<file path="config.mk">
export PLATFORM = asap7
export DESIGN_NAME = multdiv_seq
export DESIGN_NICKNAME = d
export VERILOG_FILES = /design/src/rtl/multdiv_pkg.sv /design/src/rtl/multdiv_cycle_cnt.sv /design/src/rtl/multdiv_seq.sv
export SDC_FILE = /design/constraint.sdc
export NUM_CORES = 1
export LEC_CHECK = 0
export BUFFER_PORTS_ARGS = -buffer_cell BUFx2_ASAP7_75t_R
export CELL_PAD_IN_SITES_DETAIL_PLACEMENT = 1
export CELL_PAD_IN_SITES_GLOBAL_PLACEMENT = 2
export CORE_MARGIN = 1.5
export CORE_UTILIZATION = 27
export CORNER = TC
export DETAILED_ROUTE_END_ITERATION = 10
export GPL_TIMING_DRIVEN = 0
export PLACE_DENSITY = 0.65
export SYNTH_ARGS = -nofsm -noshare
export SYNTH_HDL_FRONTEND = slang
export SYNTH_SLANG_ARGS = --single-unit
</file>
<file path="constraint.sdc">
# times in ps, capacitances in fF
create_clock -name clk -period 1430 [get_ports clk]
set_clock_uncertainty 20 [all_clocks]
set_input_delay 143 -clock clk [delete_from_list [all_inputs] [get_ports clk]]
set_output_delay 143 -clock clk [all_outputs]
set_load 1 [all_outputs]
</file>
<file path="src/rtl/multdiv_pkg.sv">
// Shared definitions for the sequential multiply/divide unit.
//   MD_WIDTH  : operand/result width (only 32 is supported)
//   MD_ITER   : iterations per operation, one bit per cycle
//   MD_CNT_W  : width of the iteration counter (wraps 31 -> 0)
//   state_e   : controller states
//   abs32     : two's complement magnitude (0x80000000 maps to 2^31 unsigned)
package multdiv_pkg;

  localparam int MD_WIDTH = 32;
  localparam int MD_ITER  = 32;
  localparam int MD_CNT_W = 5;

  typedef enum logic [1:0] {
    ST_IDLE = 2'd0,
    ST_MULT = 2'd1,
    ST_DIV  = 2'd2,
    ST_DONE = 2'd3
  } state_e;

  function automatic logic [31:0] abs32(input logic [31:0] v);
    return v[31] ? (~v + 32'd1) : v;
  endfunction

endpackage

</file>
<file path="src/rtl/multdiv_cycle_cnt.sv">
// Iteration counter for multdiv_seq.
//   clk   : clock
//   rs_n  : asynchronous active-low reset
//   clr_i : synchronous clear (start of an operation), has priority over en_i
//   en_i  : count enable (one step per cycle while iterating)
//   cnt_o : current count, wraps 31 -> 0
module multdiv_cycle_cnt
  import multdiv_pkg::*;
(
  input  logic                clk,
  input  logic                rs_n,
  input  logic                clr_i,
  input  logic                en_i,
  output logic [MD_CNT_W-1:0] cnt_o
);

  logic [MD_CNT_W-1:0] cnt_q;

  always_ff @(posedge clk or negedge rs_n) begin
    if (!rs_n) begin
      cnt_q <= '0;
    end else if (clr_i) begin
      cnt_q <= '0;
    end else if (en_i) begin
      cnt_q <= cnt_q + 1'b1;
    end
  end

  assign cnt_o = cnt_q;

endmodule

</file>
<file path="src/rtl/multdiv_seq.sv">
// Sequential signed 32-bit multiplier / divider.
//   clk            : clock, all state changes on rising edge
//   rs_n           : asynchronous active-low reset
//   ctrl_MULT      : start a signed multiply (wins over ctrl_DIV)
//   ctrl_DIV       : start a signed divide (quotient only)
//   data_operandA  : multiplicand / dividend
//   data_operandB  : multiplier / divisor
//   data_result    : low 32 bits of product, or quotient
//   data_exception : product overflow, divide by zero, or 0x80000000 / -1
//   data_resultRDY : one-cycle completion pulse
//
// state   | meaning
// --------+---------------------------------------------------------
// ST_IDLE | waiting for a start pulse, outputs hold last result
// ST_MULT | one radix-2 Booth step per cycle, 32 steps
// ST_DIV  | one restoring-division quotient bit per cycle, 32 steps
// ST_DONE | sign fix / exception evaluation, result and RDY registered
module multdiv_seq
  import multdiv_pkg::*;
#(
  parameter int WIDTH = 32,
  parameter int ITER  = 32
) (
  input  logic             clk,
  input  logic             rs_n,
  input  logic             ctrl_MULT,
  input  logic             ctrl_DIV,
  input  logic [WIDTH-1:0] data_operandA,
  input  logic [WIDTH-1:0] data_operandB,
  output logic [WIDTH-1:0] data_result,
  output logic             data_exception,
  output logic             data_resultRDY
);

  state_e              state_q, state_d;
  // Multiply: {hi[64:33], lo[32:1], q-1[0]}; divide: {rem[64:32], quotient[31:0]}
  logic [64:0]         acc_q, acc_d;
  logic [31:0]         a_q, a_d;
  logic [31:0]         b_q, b_d;
  logic                is_div_q, is_div_d;
  logic [31:0]         result_q, result_d;
  logic                exc_q, exc_d;
  logic                rdy_q, rdy_d;

  logic [MD_CNT_W-1:0] cnt;
  logic                cnt_clr;
  logic                cnt_en;
  logic                last_step;

  multdiv_cycle_cnt u_cnt (
    .clk   (clk),
    .rs_n  (rs_n),
    .clr_i (cnt_clr),
    .en_i  (cnt_en),
    .cnt_o (cnt)
  );

  assign last_step = (cnt == MD_CNT_W'(ITER - 1));

  // Booth step. The add is done at 33 bits so that hi -/+ 0x80000000 keeps
  // its true sign through the arithmetic shift.
  logic [32:0] booth_sum;
  logic [64:0] booth_next;

  always_comb begin
    booth_sum = {acc_q[64], acc_q[64:33]};
    case (acc_q[1:0])
      2'b01:   booth_sum = {acc_q[64], acc_q[64:33]} + {b_q[31], b_q};
      2'b10:   booth_sum = {acc_q[64], acc_q[64:33]} - {b_q[31], b_q};
      default: booth_sum = {acc_q[64], acc_q[64:33]};
    endcase
    booth_next = {booth_sum, acc_q[32:1]};
  end

  // Restoring division step on magnitudes.
  logic [31:0] b_mag;
  logic [32:0] rem_shift;
  logic [32:0] rem_diff;
  logic        rem_ge;
  logic [64:0] div_next;

  always_comb begin
    b_mag     = abs32(b_q);
    rem_shift = {acc_q[63:32], acc_q[31]};
    rem_ge    = (rem_shift >= {1'b0, b_mag});
    rem_diff  = rem_shift - {1'b0, b_mag};
    div_next  = rem_ge ? {rem_diff, acc_q[30:0], 1'b1}
                       : {rem_shift, acc_q[30:0], 1'b0};
  end

  // Final result formatting.
  logic [31:0] quot_mag;
  logic [31:0] quot_signed;
  logic        mult_exc;
  logic        div_zero;
  logic        div_ovf;

  always_comb begin
    quot_mag    = acc_q[31:0];
    quot_signed = (a_q[31] ^ b_q[31]) ? (~quot_mag + 32'd1) : quot_mag;
    // product bits [63:31] live in acc_q[64:32]; they must all match
    mult_exc    = !((&acc_q[64:32]) || !(|acc_q[64:32]));
    div_zero    = (b_q == 32'd0);
    div_ovf     = (a_q == 32'h8000_0000) && (b_q == 32'hFFFF_FFFF);
  end

  always_comb begin
    state_d  = state_q;
    acc_d    = acc_q;
    a_d      = a_q;
    b_d      = b_q;
    is_div_d = is_div_q;
    result_d = result_q;
    exc_d    = exc_q;
    rdy_d    = 1'b0;
    cnt_clr  = 1'b0;
    cnt_en   = 1'b0;
    case (state_q)
      ST_IDLE: begin
        if (ctrl_MULT) begin
          a_d      = data_operandA;
          b_d      = data_operandB;
          acc_d    = {32'd0, data_operandA, 1'b0};
          is_div_d = 1'b0;
          cnt_clr  = 1'b1;
          state_d  = ST_MULT;
        end else if (ctrl_DIV) begin
          a_d      = data_operandA;
          b_d      = data_operandB;
          acc_d    = {33'd0, abs32(data_operandA)};
          is_div_d = 1'b1;
          cnt_clr  = 1'b1;
          state_d  = ST_DIV;
        end
      end
      ST_MULT: begin
        acc_d  = booth_next;
        cnt_en = 1'b1;
        if (last_step) state_d = ST_DONE;
      end
      ST_DIV: begin
        acc_d  = div_next;
        cnt_en = 1'b1;
        if (last_step) state_d = ST_DONE;
      end
      ST_DONE: begin
        if (is_div_q) begin
          if (div_zero) begin
            result_d = 32'd0;
            exc_d    = 1'b1;
          end else begin
            result_d = quot_signed;
            exc_d    = div_ovf;
          end
        end else begin
          result_d = acc_q[32:1];
          exc_d    = mult_exc;
        end
        rdy_d   = 1'b1;
        state_d = ST_IDLE;
      end
      default: state_d = ST_IDLE;
    endcase
  end

  always_ff @(posedge clk or negedge rs_n) begin
    if (!rs_n) begin
      state_q  <= ST_IDLE;
      acc_q    <= '0;
      a_q      <= '0;
      b_q      <= '0;
      is_div_q <= 1'b0;
      result_q <= '0;
      exc_q    <= 1'b0;
      rdy_q    <= 1'b0;
    end else begin
      state_q  <= state_d;
      acc_q    <= acc_d;
      a_q      <= a_d;
      b_q      <= b_d;
      is_div_q <= is_div_d;
      result_q <= result_d;
      exc_q    <= exc_d;
      rdy_q    <= rdy_d;
    end
  end

  assign data_result    = result_q;
  assign data_exception = exc_q;
  assign data_resultRDY = rdy_q;

endmodule

</file>
* After elaboration in Yosys (flattened, before gate mapping)
Cells that the tools add are included.
Word-level totals: register bits 171, logic and storage cells 78
Operators by class: add/subtract/negate cells 7, order comparisons 1, eq/ne operators 11, multiplexer cells 29, bitwise gates (word level) 4, reduce and logical (&&, ||, !) cells 16
Operators with widths (count):
- $mux W32 | 9
- $mux W65 | 3
- $pmux W65 S3 | 1
- $add A32 B1 Y32 const B | 3
- $not A32 Y32 | 3
- $pmux W33 S2 | 1
- $eq A32 B32 Y1 const B | 2
- $add A32 B32 Y33 | 1
- $ge A33 B32 Y1 | 1
- $reduce_and A33 Y1 | 1
- $reduce_or A33 Y1 | 1
- $sub A32 B32 Y33 | 1
- $sub A33 B32 Y33 | 1
- $logic_not A32 Y1 | 1
- $mux W5 | 2
- $mux W1 | 9
- $eq A2 B2 Y1 const B | 3
- $mux W2 | 3
- $pmux W2 S3 | 1
- $reduce_and A2 Y1 | 3
- $add A5 B1 Y5 const B | 1
- $eq A5 B5 Y1 const B | 1
- $eq A2 B1 Y1 const B | 2
- $reduce_bool A2 Y1 | 2
- other kinds (11) | 12

* Depth between registers and ports, before layout
Gate-level depths: netlist of the first run.
depth in word-level cells 6, gate-level depth with buffers 19, depth with buffers taken out 16

* Modules after synthesis
Synthesis of the first run repeated with hierarchy kept, for this count alone.
Unflattened totals: cell total of the unflattened synthesis 2337, area, all modules 290.259 sq um
By module, submodules not included:
- multdiv_seq | times used 1, cells each 2307, area an instance 286.191 sq um, seq. area each 62.927 sq um
- multdiv_cycle_cnt | times used 1, cells each 30, area an instance 4.068 sq um, seq. area each 1.895 sq um

* Worst setup path before layout of the first run
No wires, ideal clock.
path type reg2reg, from reg acc_q[0], to reg acc_q[59], arrival time 600.7 ps, slack 788.0 ps, cell stages (with the launch flop) 18, buffers on the path 3, period minus slack after synthesis 642.0 ps, cell sequence DFFASRHQNx1 > BUFx2 > BUFx2 > BUFx2 > AO21x1 > XNOR2x2 > FAx1 > FAx1 > AOI221x1 > AO22x1 > OA31x2 > OR4x1 > AO21x1 > AO21x1 > AO21x1 > XOR2x2 > AO221x1 > AO221x1
Between the ends: cells in the longest elaborated chain, start to end 3, elaborated cells between the ends (all ways) 4, classes of those cells eq/ne: 2; mux: 2
Ends and longest elaborated chain:
- from (decl) | RTL line multdiv_seq.sv:37 | logic [64:0] acc_q, acc_d;
- from (signal assigned) | RTL line multdiv_seq.sv:169 | acc_q <= '0;
- from (signal assigned) | RTL line multdiv_seq.sv:178 | acc_q <= acc_d;
- $eq A2 B2 Y1 / $eq A2 B1 Y1 (equally long branches) | RTL line multdiv_seq.sv:67 | case (acc_q[1:0])
- $pmux W33 S2 (*) | RTL line multdiv_seq.sv:67
- $pmux W65 S3 (*) | RTL line multdiv_seq.sv:118 | case (state_q)
Mark *: on every way between the ends. The rest lies on a longest branch, timed or not. A chain may end at the register's enable or synchronous reset.

* Worst setup path in the final report of the first run
Same ends and word-level chain as after synthesis.

==> impl_metrics.sql, run 1 <==
INSERT INTO impl_metrics (metric_group, metric, value, unit) VALUES
('synthesis', 'postSynthCellCount', '2345', ''),
('worst_setup_path', 'rr_startpoint', 'acc_q[0]$_DFFE_PN0P_', ''),
('timing', 'final.min_clock_period', '788', 'ps'),
('worst_setup_path', 'master_of_the_slowest_instance_on_the_critical_path', 'DFFASRHQNx1_ASAP7_75t_R', ''),
('cts', 'post_cts_resize_count', '0', ''),
('synthesis', 'ys_top_cells_by_area', 'DFFASRHQNx1_ASAP7_75t_R, XNOR2x2_ASAP7_75t_R, AO21x1_ASAP7_75t_R, OA21x2_ASAP7_75t_R, BUFx2_ASAP7_75t_R', ''),
('detailed_routing', 'ant_nets', '0', ''),
('global_route', 'm4_usage', '0.0206', ''),
('cts', 'clockRootBuffer', 'BUFx8_ASAP7_75t_R', ''),
('place', 'place.port_buffers', '100', ''),
('timing', 'unrepaired_setup_endpoints_after_global_routing', 'no', ''),
('worst_setup_path', 'worst-r2r-setup-slack', '642', 'ps'),
('floorplan', 'die_w', '35.9', 'um'),
('detailed_routing', 'routed_via_density', '8.88', ''),
('worst_setup_path', 'reg2reg_to', 'acc_q[59]$_DFFE_PN0P_', ''),
('synthesis', 'asyncSetResetFlopFracSynth', '1.00', ''),
('detailed_routing', 'route.m3.wl', '5530', 'um'),
('synthesis', 'synth_top_area_cell', 'DFFASRHQNx1_ASAP7_75t_R', ''),
('floorplan', 'height_of_the_chip', '35.9', 'um'),
('synthesis', 'synth_seq_area_share', '0.222', ''),
('cts', 'cts_setup_buffers', '0', ''),
('cts', 'numCtsBuffers', '17', ''),
('synthesis', 'synth.lib_cells_used.distinct', '50', ''),
('cts', 'cts.sinks', '171', ''),
('job', 'max_cap_viol_count', '0', ''),
('outcome', 'status', 'finished, final reports clean', ''),
('worst_setup_path', 'critical-path-top-delay-family', 'compound AO/OA/AOI/OAI gates', ''),
('global_route', 'total_global_routing_track_utilization', '0.103', ''),
('timing', 'fin_crit_sh', '0.551', ''),
('synthesis', 'yosysWarningCount', '1', ''),
('detailed_routing', 'avgRoutedWirePerCell', '3.88', 'um'),
('floorplan', 'row_count', '121', ''),
('synthesis', 'synth-seq-cells', '171', ''),
('global_route', 'grt_pass1_vias', '22700', ''),
('min_path', 'hold_wc_path_type', 'input pin to async pin', ''),
('global_route', 'grt-busiest-layer', 'M2', ''),
('cts', 'post_cts_hold_buffer_count', '0', ''),
('cts', 'tritoncts_clock_tree', 'done', ''),
('synthesis', 'yosysTopAreaCellShare', '0.222', ''),
('timing', 'worstMarginPinSlew', '138', 'ps'),
('final_layout', 'relative_area_change_from_synthesis_to_final_layout', '11.5', '%'),
('timing', 'max_clock_freq', '1270', 'MHz'),
('synthesis', 'postSynth.topFlopCell', 'DFFASRHQNx1_ASAP7_75t_R', ''),
('global_route', 'global_route.overflow_total', '0', ''),
('cts', 'clk_path_buf_depth', '2', ''),
('worst_setup_path', 'cp.depth', '17', ''),
('synthesis', 'synthesis.area', '293', 'um2'),
('worst_setup_path', 'end_kind', 'flop', ''),
('worst_setup_path', 'timing.critical_path.arrival', '842', 'ps'),
('detailed_routing', 'route.vias.total', '26200', ''),
('final_layout', 'insertedDiodeCount', '0', ''),
('final_layout', 'filler_cell_count', '6003', ''),
('timing', 'timing.final.max_slew_violations', '0', ''),
('synthesis', 'ys_top_cells_by_count', 'AO21x1_ASAP7_75t_R, BUFx2_ASAP7_75t_R, INVx1_ASAP7_75t_R', ''),
('final_layout', 'layout-drive-gt1-share', '0.386', ''),
('cts', 'insertion_delay', '104', 'ps'),
('synthesis', 'dominant_cell_by_count_in_the_synthesized_netlist', 'AO21x1_ASAP7_75t_R', ''),
('worst_setup_path', 'criticalPathCategory', 'flop to flop', ''),
('timing', 'max-slew-margin-rel', '0.568', ''),
('cts', 'path_clk_slew', '21', 'ps'),
('floorplan', 'core_area', '1070', 'um2'),
('floorplan', 'initial_core_util', '0.272', ''),
('global_route', 'grt_start_max_net_pins', '62', ''),
('worst_setup_path', 'required', '1484', 'ps'),
('worst_setup_path', 'rr_worst_depth', '17', ''),
('place', 'detailed_place_hpwl', '8940', 'um'),
('detailed_routing', 'drt_iter0_markers', '669', ''),
('worst_setup_path', 'kind_of_start_point_of_the_critical_path', 'flop', ''),
('final_layout', 'layout.nets', '2709', ''),
('place', 'final_estimated_routing_congestion_in_global_placement', '0.620', ''),
('timing', 'finalSetupTns', '0', 'ps');
==> registers in the layout, indices dropped and copies added, names as in the netlist <==
name and flops:
data_exception 1, data_result 32, state_q 2, a_q 32, data_resultRDY 1, u_cnt.cnt_o 5
acc_q 65, b_q 32, is_div_q 1
==> worst register-to-register path, delay by kind of cell, from the launching register on <==
kind	cells	stage delay [ps]
AOI/OAI and AO/OA	9	311
buffers and inverters	3	152
adders and majority gates	2	87
DFF	1	83
xor gates and xnor gates	2	66
and+or+nand+nor	1	46
==> cells in the final DEF, fill, tap and decap left out, drive strengths merged, types with 47 or more instances in the layout <==
cell type | synthesis | layout
AND4 | 54 | 54
NAND2 | 95 | 95
INV | 178 | 184
BUF | 196 | 317
OR3 | 112 | 112
OA211 | 77 | 77
OAI21 | 47 | 47
OA21 | 143 | 143
NOR2 | 134 | 134
AO221 | 81 | 81
TIEHI | 1 | 171
AND3 | 101 | 101
DFFASRHQN | 171 | 171
OR2 | 64 | 64
AND2 | 82 | 82
AO21 | 225 | 225
XNOR2 | 177 | 177
==> final cells by class <==
class	instances	area (um2)	area share
multi-input cells	1799	205	0.629
flip-flops and latches	171	64.8	0.199
plain buffers	196	14.8	0.0454
well taps	303	8.84	0.0271
repair buffers	103	8.53	0.0261
inverters	178	7.79	0.0239
tie cells	171	7.48	0.0229
clock buffers	18	5.51	0.0169
clock inverters	14	3.41	0.0105
==> metrics by stage <==
stage	instances	utilization	hold slack [ps]	setup slack [ps]	cell area, um2
after global routing	2953	0.304	22.0	621	326
after floorplan	2515	-	34.8	788	300
after detailed placement	2921	0.295	37.8	647	317
final	2953	0.304	22.8	642	326
after CTS	2953	0.304	36.8	646	326
after global placement	2918	0.294	37.5	643	316
==> metal layers <==
metal | vias to the layer above | part of all wire
M1 | 8893 | -
M2 | 15700 | 0.43
M3 | 1460 | 0.48
M4 | 166 | 0.068
M5 | 0 | 0.023
M6 | 0 | 0
M7 | - | 0
==> worst max-delay path by stage <==
| stage | from | to | slack, ps |
|---|---|---|---|
| 6_report | acc_q[0]$_DFFE_PN0P_ | acc_q[59]$_DFFE_PN0P_ | 642 |
| 5_1_grt | acc_q[0]$_DFFE_PN0P_ | acc_q[59]$_DFFE_PN0P_ | 621 |
| 4_1_cts | acc_q[0]$_DFFE_PN0P_ | acc_q[59]$_DFFE_PN0P_ | 646 |
| 3_5_place_dp | acc_q[0]$_DFFE_PN0P_ | acc_q[59]$_DFFE_PN0P_ | 647 |
| 3_3_place_gp | acc_q[0]$_DFFE_PN0P_ | acc_q[59]$_DFFE_PN0P_ | 643 |
| 2_1_floorplan | acc_q[0]$_DFFE_PN0P_ | acc_q[59]$_DFFE_PN0P_ | 788 |
==> kinds of logic after synthesis <==
logic type	synth area share
simple gates	0.237
buf+inv	0.0773
xor+xnor	0.123
compound gates	0.323
fa+ha+maj	0.0189
flops	0.222
other cells	0.000150
Power of run 1 is not shown: default switching activity piles up to over one toggle a cycle in this logic, so the estimate is an artifact.
==> inputs of run 2 (changes only) <==
Settings changed: ABC_AREA set to 1, PLACE_DENSITY 0.65 to 0.68.
Clock period 1430 ps to 710 ps, I/O delays scaled along.
==> run 2 against run 1 <==
Effect of this change: sequential cell count stayed put; maximum frequency is 14% higher; die area is 2.6% higher; critical path depth is 4 higher; worst hold slack worse by 13 ps; global-route usage is 1.1 points lower; utilization is 0.57 points higher; wire length is 11% lower; register-to-register slack worse by 630 ps; final cell count is 13% higher; critical endpoint is now acc_q[62]$_DFFE_PN0P_.
==> impl_metrics.sql, run 2 <==
INSERT INTO impl_metrics (metric_group, metric, value, unit) VALUES
('synthesis', 'synth-seq-cells', '171', ''),
('worst_setup_path', 'worst_setup_path_startpoint', 'b_q[31]$_DFFE_PN0P_', ''),
('worst_setup_path', 'timing.critical_path.arrival', '735', 'ps'),
('timing', 'max_clock_freq', '1440', 'MHz'),
('worst_setup_path', 'rr_worst_depth', '21', ''),
('cts', 'path_clk_slew', '15', 'ps'),
('place', 'preCtsSetupSlack', '-47.5', 'ps'),
('synthesis', 'asyncSetResetFlopFracSynth', '1.00', ''),
('timing', 'final.min_clock_period', '693', 'ps'),
('cts', 'clk_path_buf_depth', '2', ''),
('floorplan', 'height_of_the_chip', '36.4', 'um'),
('floorplan', 'design.portCount', '102', ''),
('final_layout', 'multiInputGateArea', '209', 'um2'),
('worst_setup_path', 'kind_of_start_point_of_the_critical_path', 'flop', ''),
('worst_setup_path', 'criticalPathCategory', 'flop to flop', ''),
('timing', 'timing.final.max_slew_violations', '0', ''),
('cts', 'tritoncts_clock_tree', 'done', ''),
('place', 'place.port_buffers', '100', ''),
('place', 'place_inst', '3190', ''),
('final_layout', 'layout.nets', '3094', ''),
('synthesis', 'ys_top_cells_by_area', 'DFFASRHQNx1_ASAP7_75t_R, AOI21x1_ASAP7_75t_R, NOR2x1_ASAP7_75t_R, OAI21x1_ASAP7_75t_R, NAND2x1_ASAP7_75t_R', ''),
('timing', 'final.hold.worst_slack', '9.37', 'ps'),
('global_route', 'grt_pass1_vias', '22500', ''),
('floorplan', 'initial_core_util', '0.272', ''),
('final_layout', 'relative_area_change_from_synthesis_to_final_layout', '13.9', '%'),
('synthesis', 'area_fraction_in_compound_gates_after_synthesis', '0.333', ''),
('final_layout', 'instances_no_fill', '3343', ''),
('synthesis', 'yosysWarningCount', '1', ''),
('synthesis', 'postSynthCellCount', '2609', ''),
('synthesis', 'synth.lib_cells_used.distinct', '43', ''),
('timing', 'timing.final.hold_violations', '0', ''),
('detailed_routing', 'route.vias.total', '25000', ''),
('detailed_routing', 'post_detailed_route_drc_marker_count', '0', ''),
('final_layout', 'final_cell_mix', 'NOR2x1_ASAP7_75t_R, INVx1_ASAP7_75t_R, BUFx2_ASAP7_75t_R', ''),
('global_route', 'total_global_routing_track_utilization', '0.0916', ''),
('synthesis', 'yosysTopAreaCellShare', '0.215', ''),
('worst_setup_path', 'rr_startpoint', 'b_q[31]$_DFFE_PN0P_', ''),
('floorplan', 'die_w', '36.4', 'um'),
('final_layout', 'layout-drive-gt1-share', '0.257', ''),
('global_route', 'grt_start_max_net_pins', '47', ''),
('synthesis', 'largest_family_of_logic_cells_by_synthesized_area', 'compound AO/OA/AOI/OAI gates', ''),
('cts', 'clockRootBuffer', 'BUFx8_ASAP7_75t_R', ''),
('cts', 'cts.sinks', '171', ''),
('place', 'detailed_place_hpwl', '8390', 'um'),
('cts', 'insertion_delay', '90', 'ps'),
('timing', 'post-route-worst-setup-slack', '17.2', 'ps'),
('floorplan', 'row_count', '123', ''),
('synthesis', 'synth_top_area_cell', 'DFFASRHQNx1_ASAP7_75t_R', ''),
('synthesis', 'synthAdderAreaFrac', '0.00751', ''),
('detailed_routing', 'drt_iter0_markers', '385', ''),
('worst_setup_path', 'end_kind', 'flop', ''),
('timing', 'fin_crit_sh', '0.976', ''),
('synthesis', 'ys_top_cells_by_count', 'NOR2x1_ASAP7_75t_R, INVx1_ASAP7_75t_R, AOI21x1_ASAP7_75t_R', ''),
('worst_setup_path', 'worst-r2r-setup-slack', '17', 'ps'),
('cts', 'numCtsBuffers', '17', ''),
('detailed_routing', 'avgRoutedWirePerCell', '3.04', 'um'),
('synthesis', 'postSynth.topFlopCell', 'DFFASRHQNx1_ASAP7_75t_R', ''),
('final_layout', 'largest_reg_flops', '65', ''),
('global_route', 'global_route_wire_length_before_repair', '14400', 'um'),
('timing', 'finalSetupTns', '0', 'ps'),
('final_layout', 'layout.cells.most_common', 'NOR2x1_ASAP7_75t_R', ''),
('worst_setup_path', 'reg2reg_to', 'acc_q[62]$_DFFE_PN0P_', ''),
('timing', 'worstMarginPinSlew', '203', 'ps'),
('synthesis', 'dominant_cell_by_count_in_the_synthesized_netlist', 'NOR2x1_ASAP7_75t_R', ''),
('cts', 'cts-htree-levels', '4', ''),
('floorplan', 'core_area', '1110', 'um2'),
('timing', 'timing.final.setup_violations', '0', ''),
('floorplan', 'dieArea', '1320', 'um2'),
('synthesis', 'synthXorXnorAreaFrac', '0.0571', ''),
('worst_setup_path', 'required', '752', 'ps'),
('worst_setup_path', 'worst_setup_path_endpoint', 'acc_q[62]$_DFFE_PN0P_', ''),
('timing', 'max-slew-margin-rel', '0.366', ''),
('detailed_routing', 'drt-pass1-iter-count', '4', ''),
('final_layout', 'insertedDiodeCount', '0', ''),
('final_layout', 'top_register', 'acc_q', ''),
('synthesis', 'synth_area_per_cell', '0.115', 'um2'),
('final_layout', 'final-seq-area', '64.8', 'um2'),
('min_path', 'hold_wc_path_type', 'input pin to flop', ''),
('job', 'max_cap_viol_count', '0', ''),
('detailed_routing', 'routed_via_density', '7.49', ''),
('detailed_routing', 'ant_nets', '0', ''),
('synthesis', 'synth_seq_area_share', '0.215', ''),
('synthesis', 'synth_simple_gate_area_share', '0.297', ''),
('detailed_routing', 'finalWirelength', '10200', 'um'),
('global_route', 'global_route.overflow_total', '0', ''),
('synthesis', 'synthesis.area', '301', 'um2'),
('final_layout', 'filler_cell_count', '6616', ''),
('min_path', 'holdCritStartpoint', 'data_operandB[28]', ''),
('place', 'final_estimated_routing_congestion_in_global_placement', '0.602', ''),
('worst_setup_path', 'worstPathMaxFanout', '19', ''),
('outcome', 'status', 'finished, final reports clean', '');
==> run 2: through the flow <==
stage | util | cell area [um2]
2_1_floorplan | - | 308
3_3_place_gp | 0.293 | 325
3_5_place_dp | 0.294 | 326
4_1_cts | 0.309 | 342
5_1_grt | 0.309 | 343
6_report | 0.309 | 343
==> run 2: cell families after synthesis <==
family | count (synthesis)
fa+ha+maj | 15
other cells | 1
xor+xnor | 107
simple gates | 923
compound gates | 891
flops | 171
buf+inv | 501
==> run 2: critical path: stages (launching register included) <==
cell and delay, ps:
DFFASRHQNx1_ASAP7_75t_R 69, BUFx4f_ASAP7_75t_R 44, BUFx4f_ASAP7_75t_R 40, AND2x2_ASAP7_75t_R 29
AO21x1_ASAP7_75t_R 20, INVx1_ASAP7_75t_R 16, FAx1_ASAP7_75t_R 40, INVx1_ASAP7_75t_R 30
FAx1_ASAP7_75t_R 45, OAI21x1_ASAP7_75t_R 21, AOI21x1_ASAP7_75t_R 26, NAND2x1_ASAP7_75t_R 16
AOI21x1_ASAP7_75t_R 21, NAND2x1_ASAP7_75t_R 21, AOI21x1_ASAP7_75t_R 22, OAI21x1_ASAP7_75t_R 17
AOI21x1_ASAP7_75t_R 30, NOR2x2_ASAP7_75t_R 42, BUFx12f_ASAP7_75t_R 34, AOI21x1_ASAP7_75t_R 15
OAI21x1_ASAP7_75t_R 19, AOI21x1_ASAP7_75t_R 15
==> run 2: area by class of cell <==
| type | count | area share |
|---|---|---|
| flip-flops and latches | 171 | 0.189 |
| repair buffers | 226 | 0.0515 |
| clock inverters | 12 | 0.00549 |
| inverters | 362 | 0.0467 |
| plain buffers | 137 | 0.0328 |
| multi-input cells | 1936 | 0.610 |
| well taps | 308 | 0.0262 |
| clock buffers | 20 | 0.0169 |
| tie cells | 171 | 0.0218 |
==> run 2: timing repair <==
| action | CTS | global route |
|---|---|---|
| setup buffers | 2 | 2 |
| setup endpoints to repair | 33 | 32 |
| pin swaps | 1 | 2 |
| endpoints found under the hold margin | 107 | 0 |
| hold buffers | 119 | 0 |
| resized for setup | 5 | 9 |
==> run 2: worst min-delay path by stage <==
stage | endpoint | slack (ps) | cells past startpoint
6_report | b_q[28]$_DFFE_PN0P_ | 9 | 3
4_1_cts | a_q[27]$_DFFE_PN0P_ | 0.2 | 3
3_5_place_dp | u_cnt.cnt_o[0]$_DFFE_PN0P_ | 38 | 1
2_1_floorplan | a_q[0]$_DFFE_PN0P_ | 30 | 0
5_1_grt | b_q[28]$_DFFE_PN0P_ | 1 | 3
3_3_place_gp | u_cnt.cnt_o[0]$_DFFE_PN0P_ | 37 | 1
==> run 2: metal layers <==
metal	GRT usage	vias up	routed length [um]
M1	-	9259	-
M2	0.227	14700	4480
M3	0.183	982	4900
M4	0.0195	130	595
M5	0.0146	2	180
M6	0	0	0
M7	0	-	0
Power of run 2 is left out for the same reason.
==> inputs of run 3 (changes only) <==
Settings changed: MAX_ROUTING_LAYER set to M5, PLACE_DENSITY 0.68 to 0.66, TNS_END_PERCENT set to 50.
Clock period 710 ps to 790 ps, I/O delays scaled along.
==> run 3 against run 2 <==
Effect of this change: worst hold slack worse by 1.2 ps; non-clock buffer count down 41; final area down 0.68%; utilization down 0.21 points; global-route usage up 2.9 points; critical path depth unchanged; wire length up 0.85%; first-iteration DRC count down 11%; clock-buffer cell count up 3; critical endpoint is now acc_q[53]$_DFFE_PN0P_.
==> impl_metrics.sql, run 3 (same netlist as run 2, synthesis figures left out) <==
INSERT INTO impl_metrics (metric_group, metric, value, unit) VALUES
('outcome', 'status', 'finished, final reports clean', ''),
('worst_setup_path', 'required', '833', 'ps'),
('final_layout', 'insertedDiodeCount', '0', ''),
('cts', 'numCtsBuffers', '17', ''),
('job', 'max_cap_viol_count', '0', ''),
('worst_setup_path', 'most_frequent_cp_cell', 'AOI21x1_ASAP7_75t_R', ''),
('cts', 'cts.sinks', '171', ''),
('timing', 'fin_crit_sh', '0.977', ''),
('final_layout', 'final_cell_mix', 'NOR2x1_ASAP7_75t_R, INVx1_ASAP7_75t_R, BUFx2_ASAP7_75t_R', ''),
('worst_setup_path', 'kind_of_start_point_of_the_critical_path', 'flop', ''),
('cts', 'clockRootBuffer', 'BUFx8_ASAP7_75t_R', ''),
('cts', 'path_clk_slew', '16', 'ps'),
('detailed_routing', 'routed_via_density', '7.55', ''),
('cts', 'insertion_delay', '92', 'ps'),
('worst_setup_path', 'worst-r2r-setup-slack', '19', 'ps'),
('timing', 'final.hold.worst_slack', '8.22', 'ps'),
('cts', 'tritoncts_clock_tree', 'done', ''),
('worst_setup_path', 'criticalPathCategory', 'flop to flop', ''),
('worst_setup_path', 'critical-path-top-delay-family', 'compound AO/OA/AOI/OAI gates', ''),
('timing', 'max_clock_freq', '1300', 'MHz'),
('floorplan', 'dieArea', '1320', 'um2'),
('detailed_routing', 'route.layer.m2.wl', '4400', 'um'),
('min_path', 'holdCritStartpoint', 'data_operandA[21]', ''),
('place', 'place_inst', '3190', ''),
('detailed_routing', 'm4WireLength', '546', 'um'),
('detailed_routing', 'drt_iter0_markers', '341', ''),
('min_path', 'hold_wc_path_type', 'input pin to flop', ''),
('detailed_routing', 'finalWirelength', '10200', 'um'),
('timing', 'timing.final.setup_violations', '0', ''),
('place', 'place.port_buffers', '100', ''),
('worst_setup_path', 'crit_path_max_cell_delay', '64', 'ps'),
('global_route', 'grt_start_max_net_pins', '48', ''),
('floorplan', 'initial_core_util', '0.272', ''),
('final_layout', 'layout.core_utilization', '0.307', ''),
('worst_setup_path', 'rr_worst_depth', '21', ''),
('final_layout', 'multiInputGateArea', '209', 'um2'),
('floorplan', 'die_w', '36.4', 'um'),
('floorplan', 'core_area', '1110', 'um2'),
('cts', 'cts-htree-levels', '4', ''),
('global_route', 'global_route.overflow_total', '0', ''),
('final_layout', 'layout-drive-gt1-share', '0.246', ''),
('place', 'final_estimated_routing_congestion_in_global_placement', '0.664', ''),
('detailed_routing', 'drt-pass1-iter-count', '4', ''),
('worst_setup_path', 'critical_path.cell_chain', 'INVx2 -> BUFx3 -> BUFx2 -> AO21x1 -> INVx1 -> FAx1 -> INVx1 -> FAx1 -> OAI21x1 -> AOI21x1 -> NAND2x1 -> AOI21x1 -> NAND2x1 -> AOI21x1 -> OAI21x1 -> AOI21x1 -> NOR2x2 -> BUFx12f -> AOI21x1 -> OAI21x1 -> AOI21x1', ''),
('worst_setup_path', 'critPathBufInv', '6', ''),
('timing', 'timing.final.max_slew_violations', '0', ''),
('place', 'preCtsSetupSlack', '-8.33', 'ps'),
('global_route', 'grt_pass1_vias', '22800', ''),
('worst_setup_path', 'rr_startpoint', 'b_q[31]$_DFFE_PN0P_', ''),
('worst_setup_path', 'worst_setup_path_startpoint', 'b_q[31]$_DFFE_PN0P_', ''),
('timing', 'timing.final.hold_violations', '0', ''),
('cts', 'cts_setup_buffers', '0', ''),
('final_layout', 'largest_reg_flops', '65', ''),
('detailed_routing', 'route.m3.wl', '5030', 'um'),
('worst_setup_path', 'end_kind', 'flop', ''),
('timing', 'final.min_clock_period', '771', 'ps'),
('timing', 'max-slew-margin-rel', '0.532', ''),
('worst_setup_path', 'cp.depth', '21', ''),
('cts', 'clk_path_buf_depth', '2', ''),
('worst_setup_path', 'reg2reg_to', 'acc_q[53]$_DFFE_PN0P_', ''),
('floorplan', 'design.portCount', '102', ''),
('final_layout', 'filler_cell_count', '6453', ''),
('detailed_routing', 'avgRoutedWirePerCell', '3.10', 'um'),
('final_layout', 'instances_no_fill', '3302', ''),
('timing', 'post-route-worst-setup-slack', '18.5', 'ps'),
('worst_setup_path', 'worst_setup_path_endpoint', 'acc_q[53]$_DFFE_PN0P_', ''),
('final_layout', 'top_register', 'acc_q', ''),
('detailed_routing', 'route.vias.total', '24900', ''),
('final_layout', 'final-seq-area', '64.8', 'um2'),
('timing', 'unrepaired_setup_endpoints_after_global_routing', 'no', ''),
('floorplan', 'height_of_the_chip', '36.4', 'um'),
('final_layout', 'layout.nets', '3053', ''),
('detailed_routing', 'post_detailed_route_drc_marker_count', '0', ''),
('final_layout', 'layout.cells.most_common', 'NOR2x1_ASAP7_75t_R', ''),
('global_route', 'total_global_routing_track_utilization', '0.120', ''),
('final_layout', 'relative_area_change_from_synthesis_to_final_layout', '13.1', '%'),
('detailed_routing', 'ant_nets', '0', ''),
('floorplan', 'row_count', '123', ''),
('place', 'detailed_place_hpwl', '8470', 'um'),
('timing', 'worstMarginPinSlew', '150', 'ps'),
('worst_setup_path', 'master_of_the_slowest_instance_on_the_critical_path', 'DFFASRHQNx1_ASAP7_75t_R', ''),
('global_route', 'global_route_wire_length_before_repair', '14700', 'um'),
('worst_setup_path', 'timing.critical_path.arrival', '814', 'ps'),
('worst_setup_path', 'worstPathMaxFanout', '10', '');
## run 3: area by class of cell
cell class | instances | area share
timing repair buffer | 184 | 0.0427
multi-input combinational | 1936 | 0.614
tie | 171 | 0.0220
sequential | 171 | 0.190
buffer | 138 | 0.0326
clock buffer | 23 | 0.0187
inverter | 362 | 0.0469
clock inverter | 9 | 0.00668
tap | 308 | 0.0264
## run 3: what timing repair did
item                                    CTS  global route
endpoints found under the setup margin   25            25
resized for setup                         0             2
hold buffers                             77             4
hold endpoints to repair                100             4
## run 3: worst reg2reg max path: cells and delay by family, from the launching register on
family | cells | stage delay (ps)
and+or+nand+nor | 3 | 95
AOI/OAI and AO/OA | 10 | 251
adders and majority gates | 2 | 88
DFF | 1 | 64
buffers and inverters | 6 | 227
## run 3: worst min-delay path by stage
stage                            endpoint  slack, ps  depth (start not counted)
6_report              a_q[21]$_DFFE_PN0P_          8                          3
2_1_floorplan  data_exception$_DFFE_PN0P_         36                          1
5_1_grt               b_q[22]$_DFFE_PN0P_          3                          3
4_1_cts               b_q[15]$_DFFE_PN0P_          1                          3
3_5_place_dp   u_cnt.cnt_o[0]$_DFFE_PN0P_         39                          1
3_3_place_gp   u_cnt.cnt_o[0]$_DFFE_PN0P_         37                          1
## run 3: metrics by stage
step,setup TNS [ps],cell area (um2)
floorplan,0,308
global placement,0,325
detailed placement,-49.7,326
CTS,0,340
global route,0,341
finish,0,341
## run 3: per-layer routing
layer  global-route usage  vias to the layer above  part of all wire
M1                      -                     9176                 -
M2                  0.224                    14600              0.43
M3                  0.190                     1006              0.49
M4                 0.0165                      167             0.053
M5                 0.0176                        0             0.026
M6                      -                        0                 0
M7                      -                        -                 0
Power of run 3 is left out for the same reason.
